$ cat config.mk
export PLATFORM = ihp-sg13g2
export DESIGN_NAME = instr_sequencer_flat
export DESIGN_NICKNAME = d
export VERILOG_FILES = /design/src/rtl/instr_sequencer_if.sv /design/src/rtl/instr_sequencer.sv /design/src/flat_wrapper.sv
export SDC_FILE = /design/constraint.sdc
export NUM_CORES = 1
export LEC_CHECK = 0
export ABC_AREA = 1
export BUFFER_PORTS_ARGS = -buffer_cell sg13g2_buf_2
export CAP_MARGIN = 25
export CELL_PAD_IN_SITES_DETAIL_PLACEMENT = 1
export CELL_PAD_IN_SITES_GLOBAL_PLACEMENT = 2
export CORE_MARGIN = 22
export CORE_UTILIZATION = 23
export DETAILED_ROUTE_END_ITERATION = 10
export PLACE_DENSITY_LB_ADDON = 0.1
export SKIP_LAST_GASP = 1
export SYNTH_ARGS = -nofsm -noshare
export SYNTH_HDL_FRONTEND = slang
export SYNTH_SLANG_ARGS = --single-unit
$ cat constraint.sdc
create_clock -name clock -period 1.4 [get_ports clock]
set_input_delay 0.28 -clock clock [delete_from_list [all_inputs] [get_ports clock]]
set_output_delay 0.28 -clock clock [all_outputs]
set_load 0.02 [all_outputs]
$ cat src/rtl/instr_sequencer_if.sv
// Control/status bundle between instr_sequencer (master) and the 32-bit bus datapath (slave).
// The sequencer reads run/IR/mem_rdy and drives every datapath strobe plus status.
interface instr_sequencer_if;
  logic        run;
  logic [31:0] IR;
  logic        mem_rdy;
  logic [15:0] Rin;
  logic [15:0] Rout;
  logic        PCin;
  logic        PCout;
  logic        MARin;
  logic        MDRin;
  logic        MDRout;
  logic        IRin;
  logic        Yin;
  logic        Zlowin;
  logic        Zhighin;
  logic        Zlowout;
  logic        Zhighout;
  logic        HIin;
  logic        LOin;
  logic        IncPC;
  logic        Read;
  logic        ALU_MUL;
  logic        ALU_DIV;
  logic [3:0]  ALUop;
  logic        busy;
  logic        halted;
  logic        fault;

  modport master (
    input  run, IR, mem_rdy,
    output Rin, Rout, PCin, PCout, MARin, MDRin, MDRout, IRin, Yin,
           Zlowin, Zhighin, Zlowout, Zhighout, HIin, LOin, IncPC, Read,
           ALU_MUL, ALU_DIV, ALUop, busy, halted, fault
  );

  modport slave (
    output run, IR, mem_rdy,
    input  Rin, Rout, PCin, PCout, MARin, MDRin, MDRout, IRin, Yin,
           Zlowin, Zhighin, Zlowout, Zhighout, HIin, LOin, IncPC, Read,
           ALU_MUL, ALU_DIV, ALUop, busy, halted, fault
  );
endinterface

$ cat src/rtl/instr_sequencer.sv
// Hardwired fetch/execute sequencer for the 32-bit bus datapath.
// Optional: define ILLEGAL_OP_TRAP_EN to trap illegal opcodes into HALT with fault set.
//
// state | meaning
// IDLE  | waiting for run
// T0    | PC -> MAR, Z <= PC+1
// T1    | Z -> PC, memory read into MDR, waits on mem_rdy
// T2    | MDR -> IR
// T3    | Rb -> Y (two-source ops), nop/halt/illegal resolved here
// T4    | ALU operation into Z (Zhigh too for mul/div)
// T5    | Zlow -> Ra, or Zlow -> LO for mul/div
// T6    | Zhigh -> HI (mul/div only)
// HALT  | stopped, leaves only through clear
module instr_sequencer #(
  parameter int MEM_WAIT_MAX = 15
) (
  input logic               clock,
  input logic               clear,
  instr_sequencer_if.master bus
);

  localparam int CW = (MEM_WAIT_MAX < 2) ? 1 : $clog2(MEM_WAIT_MAX + 1);
  localparam logic [CW-1:0] WAIT_LAST = CW'(MEM_WAIT_MAX - 1);

  typedef enum logic [3:0] {
    S_IDLE,
    S_T0,
    S_T1,
    S_T2,
    S_T3,
    S_T4,
    S_T5,
    S_T6,
    S_HALT
  } state_t;

  typedef enum logic [2:0] {
    C_BIN,
    C_UNARY,
    C_MUL,
    C_DIV,
    C_NOP,
    C_HALT,
    C_ILL
  } op_class_t;

  state_t          state_q;
  logic [CW-1:0]   wait_cnt_q;
  logic            fault_q;

  logic [4:0]      opcode;
  logic [3:0]      ra;
  logic [3:0]      rb;
  logic [3:0]      rc;
  logic [15:0]     ra_oh;
  logic [15:0]     rb_oh;
  logic [15:0]     rc_oh;
  op_class_t       op_class;
  logic [3:0]      alu_sel;
  logic            is_muldiv;
  state_t          end_state;
  logic            unused_ir;

  assign opcode    = bus.IR[31:27];
  assign ra        = bus.IR[26:23];
  assign rb        = bus.IR[22:19];
  assign rc        = bus.IR[18:15];
  assign unused_ir = ^bus.IR[14:0];
  assign ra_oh     = 16'b1 << ra;
  assign rb_oh     = 16'b1 << rb;
  assign rc_oh     = 16'b1 << rc;
  assign is_muldiv = (op_class == C_MUL) || (op_class == C_DIV);
  assign end_state = bus.run ? S_T0 : S_IDLE;

  always_comb begin
    op_class = C_ILL;
    alu_sel  = 4'd0;
    case (opcode)
      5'b00011: begin op_class = C_BIN;   alu_sel = 4'd0;  end
      5'b00100: begin op_class = C_BIN;   alu_sel = 4'd1;  end
      5'b00101: begin op_class = C_BIN;   alu_sel = 4'd2;  end
      5'b00110: begin op_class = C_BIN;   alu_sel = 4'd3;  end
      5'b00111: begin op_class = C_BIN;   alu_sel = 4'd4;  end
      5'b01000: begin op_class = C_BIN;   alu_sel = 4'd5;  end
      5'b01001: begin op_class = C_BIN;   alu_sel = 4'd6;  end
      5'b01010: begin op_class = C_BIN;   alu_sel = 4'd7;  end
      5'b01011: begin op_class = C_BIN;   alu_sel = 4'd8;  end
      5'b10001: begin op_class = C_UNARY; alu_sel = 4'd9;  end
      5'b10010: begin op_class = C_UNARY; alu_sel = 4'd10; end
      5'b10000: begin op_class = C_MUL;   alu_sel = 4'd11; end
      5'b01111: begin op_class = C_DIV;   alu_sel = 4'd12; end
      5'b11010: op_class = C_NOP;
      5'b11011: op_class = C_HALT;
      default:  op_class = C_ILL;
    endcase
  end

  always_ff @(posedge clock or negedge clear) begin
    if (!clear) begin
      state_q    <= S_IDLE;
      wait_cnt_q <= '0;
      fault_q    <= 1'b0;
    end else begin
      case (state_q)
        S_IDLE: if (bus.run) state_q <= S_T0;
        S_T0:   state_q <= S_T1;
        S_T1: begin
          // PCin stays high while waiting; Z is not reloaded, so PC is unchanged.
          if (bus.mem_rdy) begin
            state_q    <= S_T2;
            wait_cnt_q <= '0;
          end else if ((MEM_WAIT_MAX != 0) && (wait_cnt_q == WAIT_LAST)) begin
            state_q    <= S_HALT;
            wait_cnt_q <= '0;
            fault_q    <= 1'b1;
          end else begin
            wait_cnt_q <= wait_cnt_q + 1'b1;
          end
        end
        S_T2:   state_q <= S_T3;
        S_T3: begin
          case (op_class)
            C_NOP:  state_q <= end_state;
            C_HALT: state_q <= S_HALT;
            C_ILL: begin
`ifdef ILLEGAL_OP_TRAP_EN
              state_q <= S_HALT;
              fault_q <= 1'b1;
`else
              state_q <= end_state;
`endif
            end
            default: state_q <= S_T4;
          endcase
        end
        S_T4:   state_q <= S_T5;
        S_T5:   state_q <= is_muldiv ? S_T6 : end_state;
        S_T6:   state_q <= end_state;
        S_HALT: state_q <= S_HALT;
        default: state_q <= S_IDLE;
      endcase
    end
  end

  // Moore decode: IR is loaded at the T2->T3 edge, so T3..T6 strobes must
  // follow the live IR rather than a pre-registered copy.
  logic [15:0] rin, rout;
  logic [3:0]  aluop;
  logic pc_in, pc_out, mar_in, mdr_in, mdr_out, ir_in, y_in;
  logic zlow_in, zhigh_in, zlow_out, zhigh_out, hi_in, lo_in;
  logic inc_pc, rd, alu_mul, alu_div;

  always_comb begin
    rin       = '0;
    rout      = '0;
    aluop     = 4'd0;
    pc_in     = 1'b0;
    pc_out    = 1'b0;
    mar_in    = 1'b0;
    mdr_in    = 1'b0;
    mdr_out   = 1'b0;
    ir_in     = 1'b0;
    y_in      = 1'b0;
    zlow_in   = 1'b0;
    zhigh_in  = 1'b0;
    zlow_out  = 1'b0;
    zhigh_out = 1'b0;
    hi_in     = 1'b0;
    lo_in     = 1'b0;
    inc_pc    = 1'b0;
    rd        = 1'b0;
    alu_mul   = 1'b0;
    alu_div   = 1'b0;
    case (state_q)
      S_T0: begin
        pc_out  = 1'b1;
        mar_in  = 1'b1;
        inc_pc  = 1'b1;
        zlow_in = 1'b1;
      end
      S_T1: begin
        zlow_out = 1'b1;
        pc_in    = 1'b1;
        rd       = 1'b1;
        mdr_in   = 1'b1;
      end
      S_T2: begin
        mdr_out = 1'b1;
        ir_in   = 1'b1;
      end
      S_T3: begin
        if ((op_class == C_BIN) || is_muldiv) begin
          rout = rb_oh;
          y_in = 1'b1;
        end
      end
      S_T4: begin
        rout     = (op_class == C_UNARY) ? rb_oh : rc_oh;
        aluop    = alu_sel;
        zlow_in  = 1'b1;
        zhigh_in = is_muldiv;
        alu_mul  = (op_class == C_MUL);
        alu_div  = (op_class == C_DIV);
      end
      S_T5: begin
        zlow_out = 1'b1;
        if (is_muldiv) lo_in = 1'b1;
        else           rin   = ra_oh;
      end
      S_T6: begin
        zhigh_out = 1'b1;
        hi_in     = 1'b1;
      end
      default: ;
    endcase
  end

  assign bus.Rin      = rin;
  assign bus.Rout     = rout;
  assign bus.ALUop    = aluop;
  assign bus.PCin     = pc_in;
  assign bus.PCout    = pc_out;
  assign bus.MARin    = mar_in;
  assign bus.MDRin    = mdr_in;
  assign bus.MDRout   = mdr_out;
  assign bus.IRin     = ir_in;
  assign bus.Yin      = y_in;
  assign bus.Zlowin   = zlow_in;
  assign bus.Zhighin  = zhigh_in;
  assign bus.Zlowout  = zlow_out;
  assign bus.Zhighout = zhigh_out;
  assign bus.HIin     = hi_in;
  assign bus.LOin     = lo_in;
  assign bus.IncPC    = inc_pc;
  assign bus.Read     = rd;
  assign bus.ALU_MUL  = alu_mul;
  assign bus.ALU_DIV  = alu_div;
  assign bus.busy     = (state_q != S_IDLE) && (state_q != S_HALT);
  assign bus.halted   = (state_q == S_HALT);
  assign bus.fault    = fault_q;

endmodule

$ cat src/flat_wrapper.sv
// flat-port wrapper written by rule: the top's interface ports become plain ports
module instr_sequencer_flat 
#(
  parameter int MEM_WAIT_MAX = 15
)
  (clock, clear, bus_run, bus_IR, bus_mem_rdy, bus_Rin, bus_Rout, bus_PCin, bus_PCout, bus_MARin, bus_MDRin, bus_MDRout, bus_IRin, bus_Yin, bus_Zlowin, bus_Zhighin, bus_Zlowout, bus_Zhighout, bus_HIin, bus_LOin, bus_IncPC, bus_Read, bus_ALU_MUL, bus_ALU_DIV, bus_ALUop, bus_busy, bus_halted, bus_fault);
  instr_sequencer_if bus_i ();
  input logic clock;
  input logic clear;
  input wire logic [$bits(bus_i.run)-1:0] bus_run;
  input wire logic [$bits(bus_i.IR)-1:0] bus_IR;
  input wire logic [$bits(bus_i.mem_rdy)-1:0] bus_mem_rdy;
  output wire logic [$bits(bus_i.Rin)-1:0] bus_Rin;
  output wire logic [$bits(bus_i.Rout)-1:0] bus_Rout;
  output wire logic [$bits(bus_i.PCin)-1:0] bus_PCin;
  output wire logic [$bits(bus_i.PCout)-1:0] bus_PCout;
  output wire logic [$bits(bus_i.MARin)-1:0] bus_MARin;
  output wire logic [$bits(bus_i.MDRin)-1:0] bus_MDRin;
  output wire logic [$bits(bus_i.MDRout)-1:0] bus_MDRout;
  output wire logic [$bits(bus_i.IRin)-1:0] bus_IRin;
  output wire logic [$bits(bus_i.Yin)-1:0] bus_Yin;
  output wire logic [$bits(bus_i.Zlowin)-1:0] bus_Zlowin;
  output wire logic [$bits(bus_i.Zhighin)-1:0] bus_Zhighin;
  output wire logic [$bits(bus_i.Zlowout)-1:0] bus_Zlowout;
  output wire logic [$bits(bus_i.Zhighout)-1:0] bus_Zhighout;
  output wire logic [$bits(bus_i.HIin)-1:0] bus_HIin;
  output wire logic [$bits(bus_i.LOin)-1:0] bus_LOin;
  output wire logic [$bits(bus_i.IncPC)-1:0] bus_IncPC;
  output wire logic [$bits(bus_i.Read)-1:0] bus_Read;
  output wire logic [$bits(bus_i.ALU_MUL)-1:0] bus_ALU_MUL;
  output wire logic [$bits(bus_i.ALU_DIV)-1:0] bus_ALU_DIV;
  output wire logic [$bits(bus_i.ALUop)-1:0] bus_ALUop;
  output wire logic [$bits(bus_i.busy)-1:0] bus_busy;
  output wire logic [$bits(bus_i.halted)-1:0] bus_halted;
  output wire logic [$bits(bus_i.fault)-1:0] bus_fault;
  assign bus_i.run = bus_run;
  assign bus_i.IR = bus_IR;
  assign bus_i.mem_rdy = bus_mem_rdy;
  assign bus_Rin = bus_i.Rin;
  assign bus_Rout = bus_i.Rout;
  assign bus_PCin = bus_i.PCin;
  assign bus_PCout = bus_i.PCout;
  assign bus_MARin = bus_i.MARin;
  assign bus_MDRin = bus_i.MDRin;
  assign bus_MDRout = bus_i.MDRout;
  assign bus_IRin = bus_i.IRin;
  assign bus_Yin = bus_i.Yin;
  assign bus_Zlowin = bus_i.Zlowin;
  assign bus_Zhighin = bus_i.Zhighin;
  assign bus_Zlowout = bus_i.Zlowout;
  assign bus_Zhighout = bus_i.Zhighout;
  assign bus_HIin = bus_i.HIin;
  assign bus_LOin = bus_i.LOin;
  assign bus_IncPC = bus_i.IncPC;
  assign bus_Read = bus_i.Read;
  assign bus_ALU_MUL = bus_i.ALU_MUL;
  assign bus_ALU_DIV = bus_i.ALU_DIV;
  assign bus_ALUop = bus_i.ALUop;
  assign bus_busy = bus_i.busy;
  assign bus_halted = bus_i.halted;
  assign bus_fault = bus_i.fault;
  instr_sequencer #(.MEM_WAIT_MAX(MEM_WAIT_MAX)) u_core (.clock(clock), .clear(clear), .bus(bus_i));
endmodule
==> results of run 1 <==
[critical path: cells and delay by family, from the launching register on]
family        cells  cell delay [ns]
simple gates      5             0.51
flops             1             0.21
buf+inv           3             0.29
[sequential cells by signal, indices dropped and copies added (netlist names)]
signal / flops
u_core.bus.fault: 1
u_core.wait_cnt_q: 4
u_core.state_q: 4
[metal layers]
metal   part of all wire  vias to the layer above
Metal3              0.44                       10
Metal1                 -                     1008
Metal2              0.56                      855
Metal5           0.00083                        -
Metal4            0.0065                        2
[stage by stage]
step	setup TNS, ns	cells	setup WS, ns	hold WS [ns]	total power [mW]
3_5_place_dp	-2.91	321	-0.137	0.282	1.37
3_3_place_gp	-2.89	321	-0.137	0.277	1.37
5_1_grt	-4.95	344	-0.194	0.302	1.73
4_1_cts	-1.20	341	-0.0969	0.294	1.59
6_report	-1.20	344	-0.0700	0.290	1.62
2_1_floorplan	0	214	0.00395	0.275	1.07
[Yosys cell counts (all sizes together)]
cell type | number | area share
nand4 | 33 | 0.15
nor2b | 5 | 0.019
nand2b | 1 | 0.0039
nand3b | 2 | 0.011
inv | 35 | 0.090
o21ai | 6 | 0.023
a22oi | 1 | 0.0047
xnor2 | 1 | 0.0062
nand3 | 7 | 0.027
a21oi | 8 | 0.031
nor2 | 16 | 0.053
nor4 | 20 | 0.094
a221oi | 1 | 0.0062
nand2 | 42 | 0.14
buf | 17 | 0.091
nor3 | 9 | 0.051
dfrbpq | 9 | 0.19
and2 | 1 | 0.0039
[how the worst max path moves through the flow]
stage	startpoint	end	slack, ns	depth (start not counted)
finish	u_core.state_q[3]	bus_Rout[11]	-0.07	8
global route	u_core.state_q[3]	bus_Rout[11]	-0.19	9
CTS	u_core.state_q[0]	bus_Rout[11]	-0.1	10
detailed placement	bus_IR[29]	bus_Rout[5]	-0.14	10
global placement	bus_IR[29]	bus_Rout[6]	-0.14	10
floorplan	u_core.state_q[1]	bus_Rin[0]	0.004	7
[area by class of cell]
class,count,area [um2]
timing repair buffer,143,1330
fill,776,6150
multi-input combinational,153,1670
clock inverter,1,5.44
clock buffer,3,43.5
sequential,9,448
inverter,35,214
[kinds of logic (layout without fill, tap and decap cells)]
kind of cell / count (synthesis) / in the layout / share of synthesized area
xor+xnor: 1 / 1 / 0.00624
buf+inv: 52 / 182 / 0.182
flops: 9 / 9 / 0.189
compound gates: 16 / 16 / 0.0655
simple gates: 136 / 136 / 0.557
[report_power, final]
group / switching [mW] / internal (mW)
clock network: 0.0615 / 0.0807
registers: 0.0576 / 0.509
logic: 0.554 / 0.353
total: 0.673 / 0.943
[repair_timing]
action	CTS	global route
resized for setup	28	13
endpoints found under the setup margin	32	40
setup buffers	16	5
pin swaps	12	9
[cells in the final DEF, fill, tap and decap left out, drive strengths merged]
cell type	count
nand3b	2
nor2	16
dfrbpq	9
and2	1
o21ai	6
nand4	33
nand2b	1
nor4	20
nor2b	5
buf	146
xnor2	1
nand3	7
nor3	9
nand2	42
a22oi	1
inv	36
a21oi	8
a221oi	1
==> flow_summary.toml, run 1 <==
[status]
outcome = "finished, violations left"
failed_checks = "setup timing"

[drt]
dr.pass1.iters = 4
wl_mm = 8.45
wl_metal4_um = 55
ant_nets = 0
post_drt_via_cell_ratio = 5.45
num_vias = 1875
drt-initial-drc-count = 89
dr_wl_metal3_mm = 3.69
drc = 0
detail_route.wl_per_cell_um = 24.6
wl_metal2_mm = 4.69

[synth]
ys_warn_count = 1
syn-cell-area_mm2 = 0.00233
synth_area_per_cell_um2 = 10.9
syn_inst = 214
synth_seq_cells = 9
synth_cell_types = 25
synth_seq_area_share = 0.189
synth_nets = 250

[hold_path]
worstHoldPathCells = 2
worstHoldStart = "u_core.bus.fault"
hp-class = "flip-flop to flip-flop"
holdPathEnd = "u_core.bus.fault"

[timing]
rsz0062_at_grt = "yes"
finalHoldViolCount = 0
tightest_slew_ns = 0.285
fin_crit_sh = 1.05
setup_violations = 32
drv_slew = 0
period_minus_slack_ns = 1.47
drv_fanout = 0
skew_ns = 0.00163
worst_slack_ns = -0.0700
slew_headroom = 0.886
fmax_mhz = 680

[global_routing]
antenna_found_initial = 0
grtUsagemetal2 = 0.135
use_metal4 = 0
grt_util_metal3 = 0.0827
busiest_layer = "Metal2"
grt_pass1_wl_mm = 12.8
grt_pass1_vias = 2020
track_usage = 0.0528
grt_overflow_total = 0
grt_max_degree = 9

[worst_setup_path]
cpPeakStageDelay_ns = 0.21
worst-path-max-fanout = 5
r2r_slack_ns = 0.18
r2r-start = "u_core.state_q[0]"
crit_slowest_cell = "dfrbpq_2"
r2r_cells = 9
crit_type = "flip-flop to output pin"
critical_path.endpoint_type = "output pin"
critPathArrivalTime_ns = 1.19
required_ns = 1.12
path_cells = "buf_1 > nor4_2 > nand2_2 > nand2_2 > buf_2 > nand4_1 > nand2_1 > buf_2"
reg2reg_to = "u_core.wait_cnt_q[3]"
startpoint_type = "flip-flop"

[die]
tap_cells = 0
num_io_pins = 92
rows = 26
die-area_mm2 = 0.0209
initial_utilization = 0.236
die_h_um = 145
coreArea_mm2 = 0.00986
die_w_um = 145

[clock_tree]
cts_buffers = 3
clkTransAtPathRegs_ns = 0.04
cts_sinks = 9
cts-hold-fix-buffers = 0
cts_root_buf = "buf_4"
clockBufferDepth = 2
cts_max_level = 1
cts_tree = "done"
clock_latency_ns = 0.17

[run]
maxCapViolCount = 0

[pwr]
power_density_mw_per_mm2 = 436
ir_drop_mv = 4.12
leakagePower_nw = 371

[finish]
syn_to_final_growth_pct = 59.4
design_area_mm2 = 0.00371
post-route-util = 0.376
nets = 381
drive_gt1_frac = 0.407
diodes = 0

[place]
gp_congestion = 0.551
postPlaceCellArea_mm2 = 0.00319
dp_hpwl_mm = 6.85
numPortBuffers = 76
No activity file was read; power rests on OpenSTA's default activity.
==> inputs of run 2 (changes only) <==
--- a/config.mk
+++ b/config.mk
@@ -10,7 +10,7 @@
 export CAP_MARGIN = 25
 export CELL_PAD_IN_SITES_DETAIL_PLACEMENT = 1
 export CELL_PAD_IN_SITES_GLOBAL_PLACEMENT = 2
-export CORE_MARGIN = 22
+export CORE_MARGIN = 18
 export CORE_UTILIZATION = 23
 export DETAILED_ROUTE_END_ITERATION = 10
 export PLACE_DENSITY_LB_ADDON = 0.1
==> flow_summary.toml, run 2 (synthesis results as in run 1) <==
[finish]
fillers = 801
layout_common_cells = "74 x buf_2, 57 x buf_1, 33 x nand4_1"
syn_to_final_growth_pct = 65.6
design_area_mm2 = 0.00386
drive_gt1_frac = 0.419
register_area_um2 = 446
diodes = 0
nets = 383
multi_input_area_mm2 = 0.00169
mostFrequentLayoutCell = "buf_2"

[global_routing]
grt_pass1_wl_mm = 12.5
antenna_found_initial = 0
grt_max_degree = 9
track_usage = 0.0585
grt_overflow_total = 0
grt_pass1_vias = 1999

[clock_tree]
clockBufferDepth = 2
cts_tree = "done"
clock_latency_ns = 0.17
cts_buffers = 3
cts-hold-fix-buffers = 0
cts_root_buf = "buf_4"
cts_max_level = 1
cts_sinks = 9
clkTransAtPathRegs_ns = 0.04

[timing]
skew_ns = 0.00288
slew_headroom = 0.888
worst_slack_ns = -0.0643
drv_slew = 0
setup_tns_ns = -0.930
setup_violations = 24
drv_fanout = 0
fmax_mhz = 683
period_minus_slack_ns = 1.46
tightest_slew_ns = 0.282
rsz0062_at_grt = "yes"
fin_crit_sh = 1.05
finalHoldViolCount = 0
hold_slack_ns = 0.287

[place]
gp_congestion = 0.521
numPortBuffers = 76
postPlaceCellArea_mm2 = 0.00319
dp_hpwl_mm = 6.50

[die]
rows = 26
initial_utilization = 0.236
die_w_um = 137
coreArea_mm2 = 0.00986
tap_cells = 0
die-area_mm2 = 0.0187
num_io_pins = 92
die_h_um = 137

[worst_setup_path]
crit_slowest_cell = "a21oi_1"
critical_path.endpoint_type = "output pin"
startpoint_type = "primary input"
critPathArrivalTime_ns = 1.18
cp_num_buf_inv = 4
worst-path-max-fanout = 4
required_ns = 1.12
cpPeakStageDelay_ns = 0.11
path_cells = "buf_16 > buf_1 > a21oi_1 > nand2_1 > nand3_1 > nand2_2 > nand2_2 > buf_2 > nand4_1 > nand2_1 > buf_2"
cpLargestDelayFamily = "simple AND/OR/NAND/NOR gates"
crit_type = "primary input to output pin"

[drt]
dr.pass1.iters = 4
wl_mm = 8.29
drc = 0
post_drt_via_cell_ratio = 5.48
num_vias = 1897
detail_route.wl_per_cell_um = 24.0
drt-initial-drc-count = 108
ant_nets = 0

[hold_path]
hp-class = "flip-flop to flip-flop"

[run]
maxCapViolCount = 0

[pwr]
power_density_mw_per_mm2 = 433
ir_drop_mv = 10.9
leakagePower_nw = 361
total_power_mw = 1.67

[status]
outcome = "finished, violations left"
failed_checks = "setup timing"
run 2: changes by cell type in the layout (fill, tap and decap cells not counted), sizes merged:
cell  previous run  this run
buf            146       148
run 2: final cells by class:
cell class              count  area share
multi-input cells         153       0.438
repair buffers            145       0.376
clock buffers               3      0.0113
inverters                  35      0.0574
clock inverters             1     0.00141
flip-flops and latches      9       0.116
run 2: repair_timing:
item,in CTS,in global routing
gates resized for setup,32,21
setup endpoints to repair,32,49
hold endpoints to repair,0,0
gates cloned,0,0
pin swaps,17,13
setup buffers,18,9
run 2: through the flow:
step	util	setup WS [ns]	cells
finish	0.391	-0.0643	346
floorplan	-	0.00395	214
detailed placement	0.324	-0.120	321
global route	0.391	-0.175	346
CTS	0.371	-0.0718	343
global placement	0.324	-0.110	321
run 2: final timing paths:
| kind | slack [ns] | end | from | cells past startpoint |
|---|---|---|---|---|
| setup / recovery | -0.06 | bus_Rout[9] | bus_IR[30] | 11 |
| hold / removal | 0.29 | u_core.bus.fault | u_core.bus.fault | 2 |
| setup reg to reg | 0.24 | u_core.state_q[3] | u_core.state_q[0] | 11 |
| hold reg to reg | 0.29 | u_core.bus.fault | u_core.bus.fault | 2 |
| max in group asynchronous | 0.87 | u_core.state_q[3] | clear | 2 |
| min in group asynchronous | 0.30 | u_core.wait_cnt_q[1] | clear | 1 |
run 2: worst reg2reg max path, delay by kind of cell, from the launching register on:
kind | cells | stage delay [ns]
flops | 1 | 0.20
buf+inv | 5 | 0.39
simple gates | 5 | 0.39
compound gates | 1 | 0.07
run 2: where the power goes:
part           internal [mW]  total (mW)  switching, mW
Combinational          0.395       0.959          0.564
Sequential             0.507       0.570         0.0629
Clock                 0.0807       0.142         0.0609
run 2: routing by layer:
layer / routed length [um] / GRT usage
Metal2: 4700 / 0.151
Metal3: 3580 / 0.0902
Metal4: 8 / 0
Metal5: 0 / 0
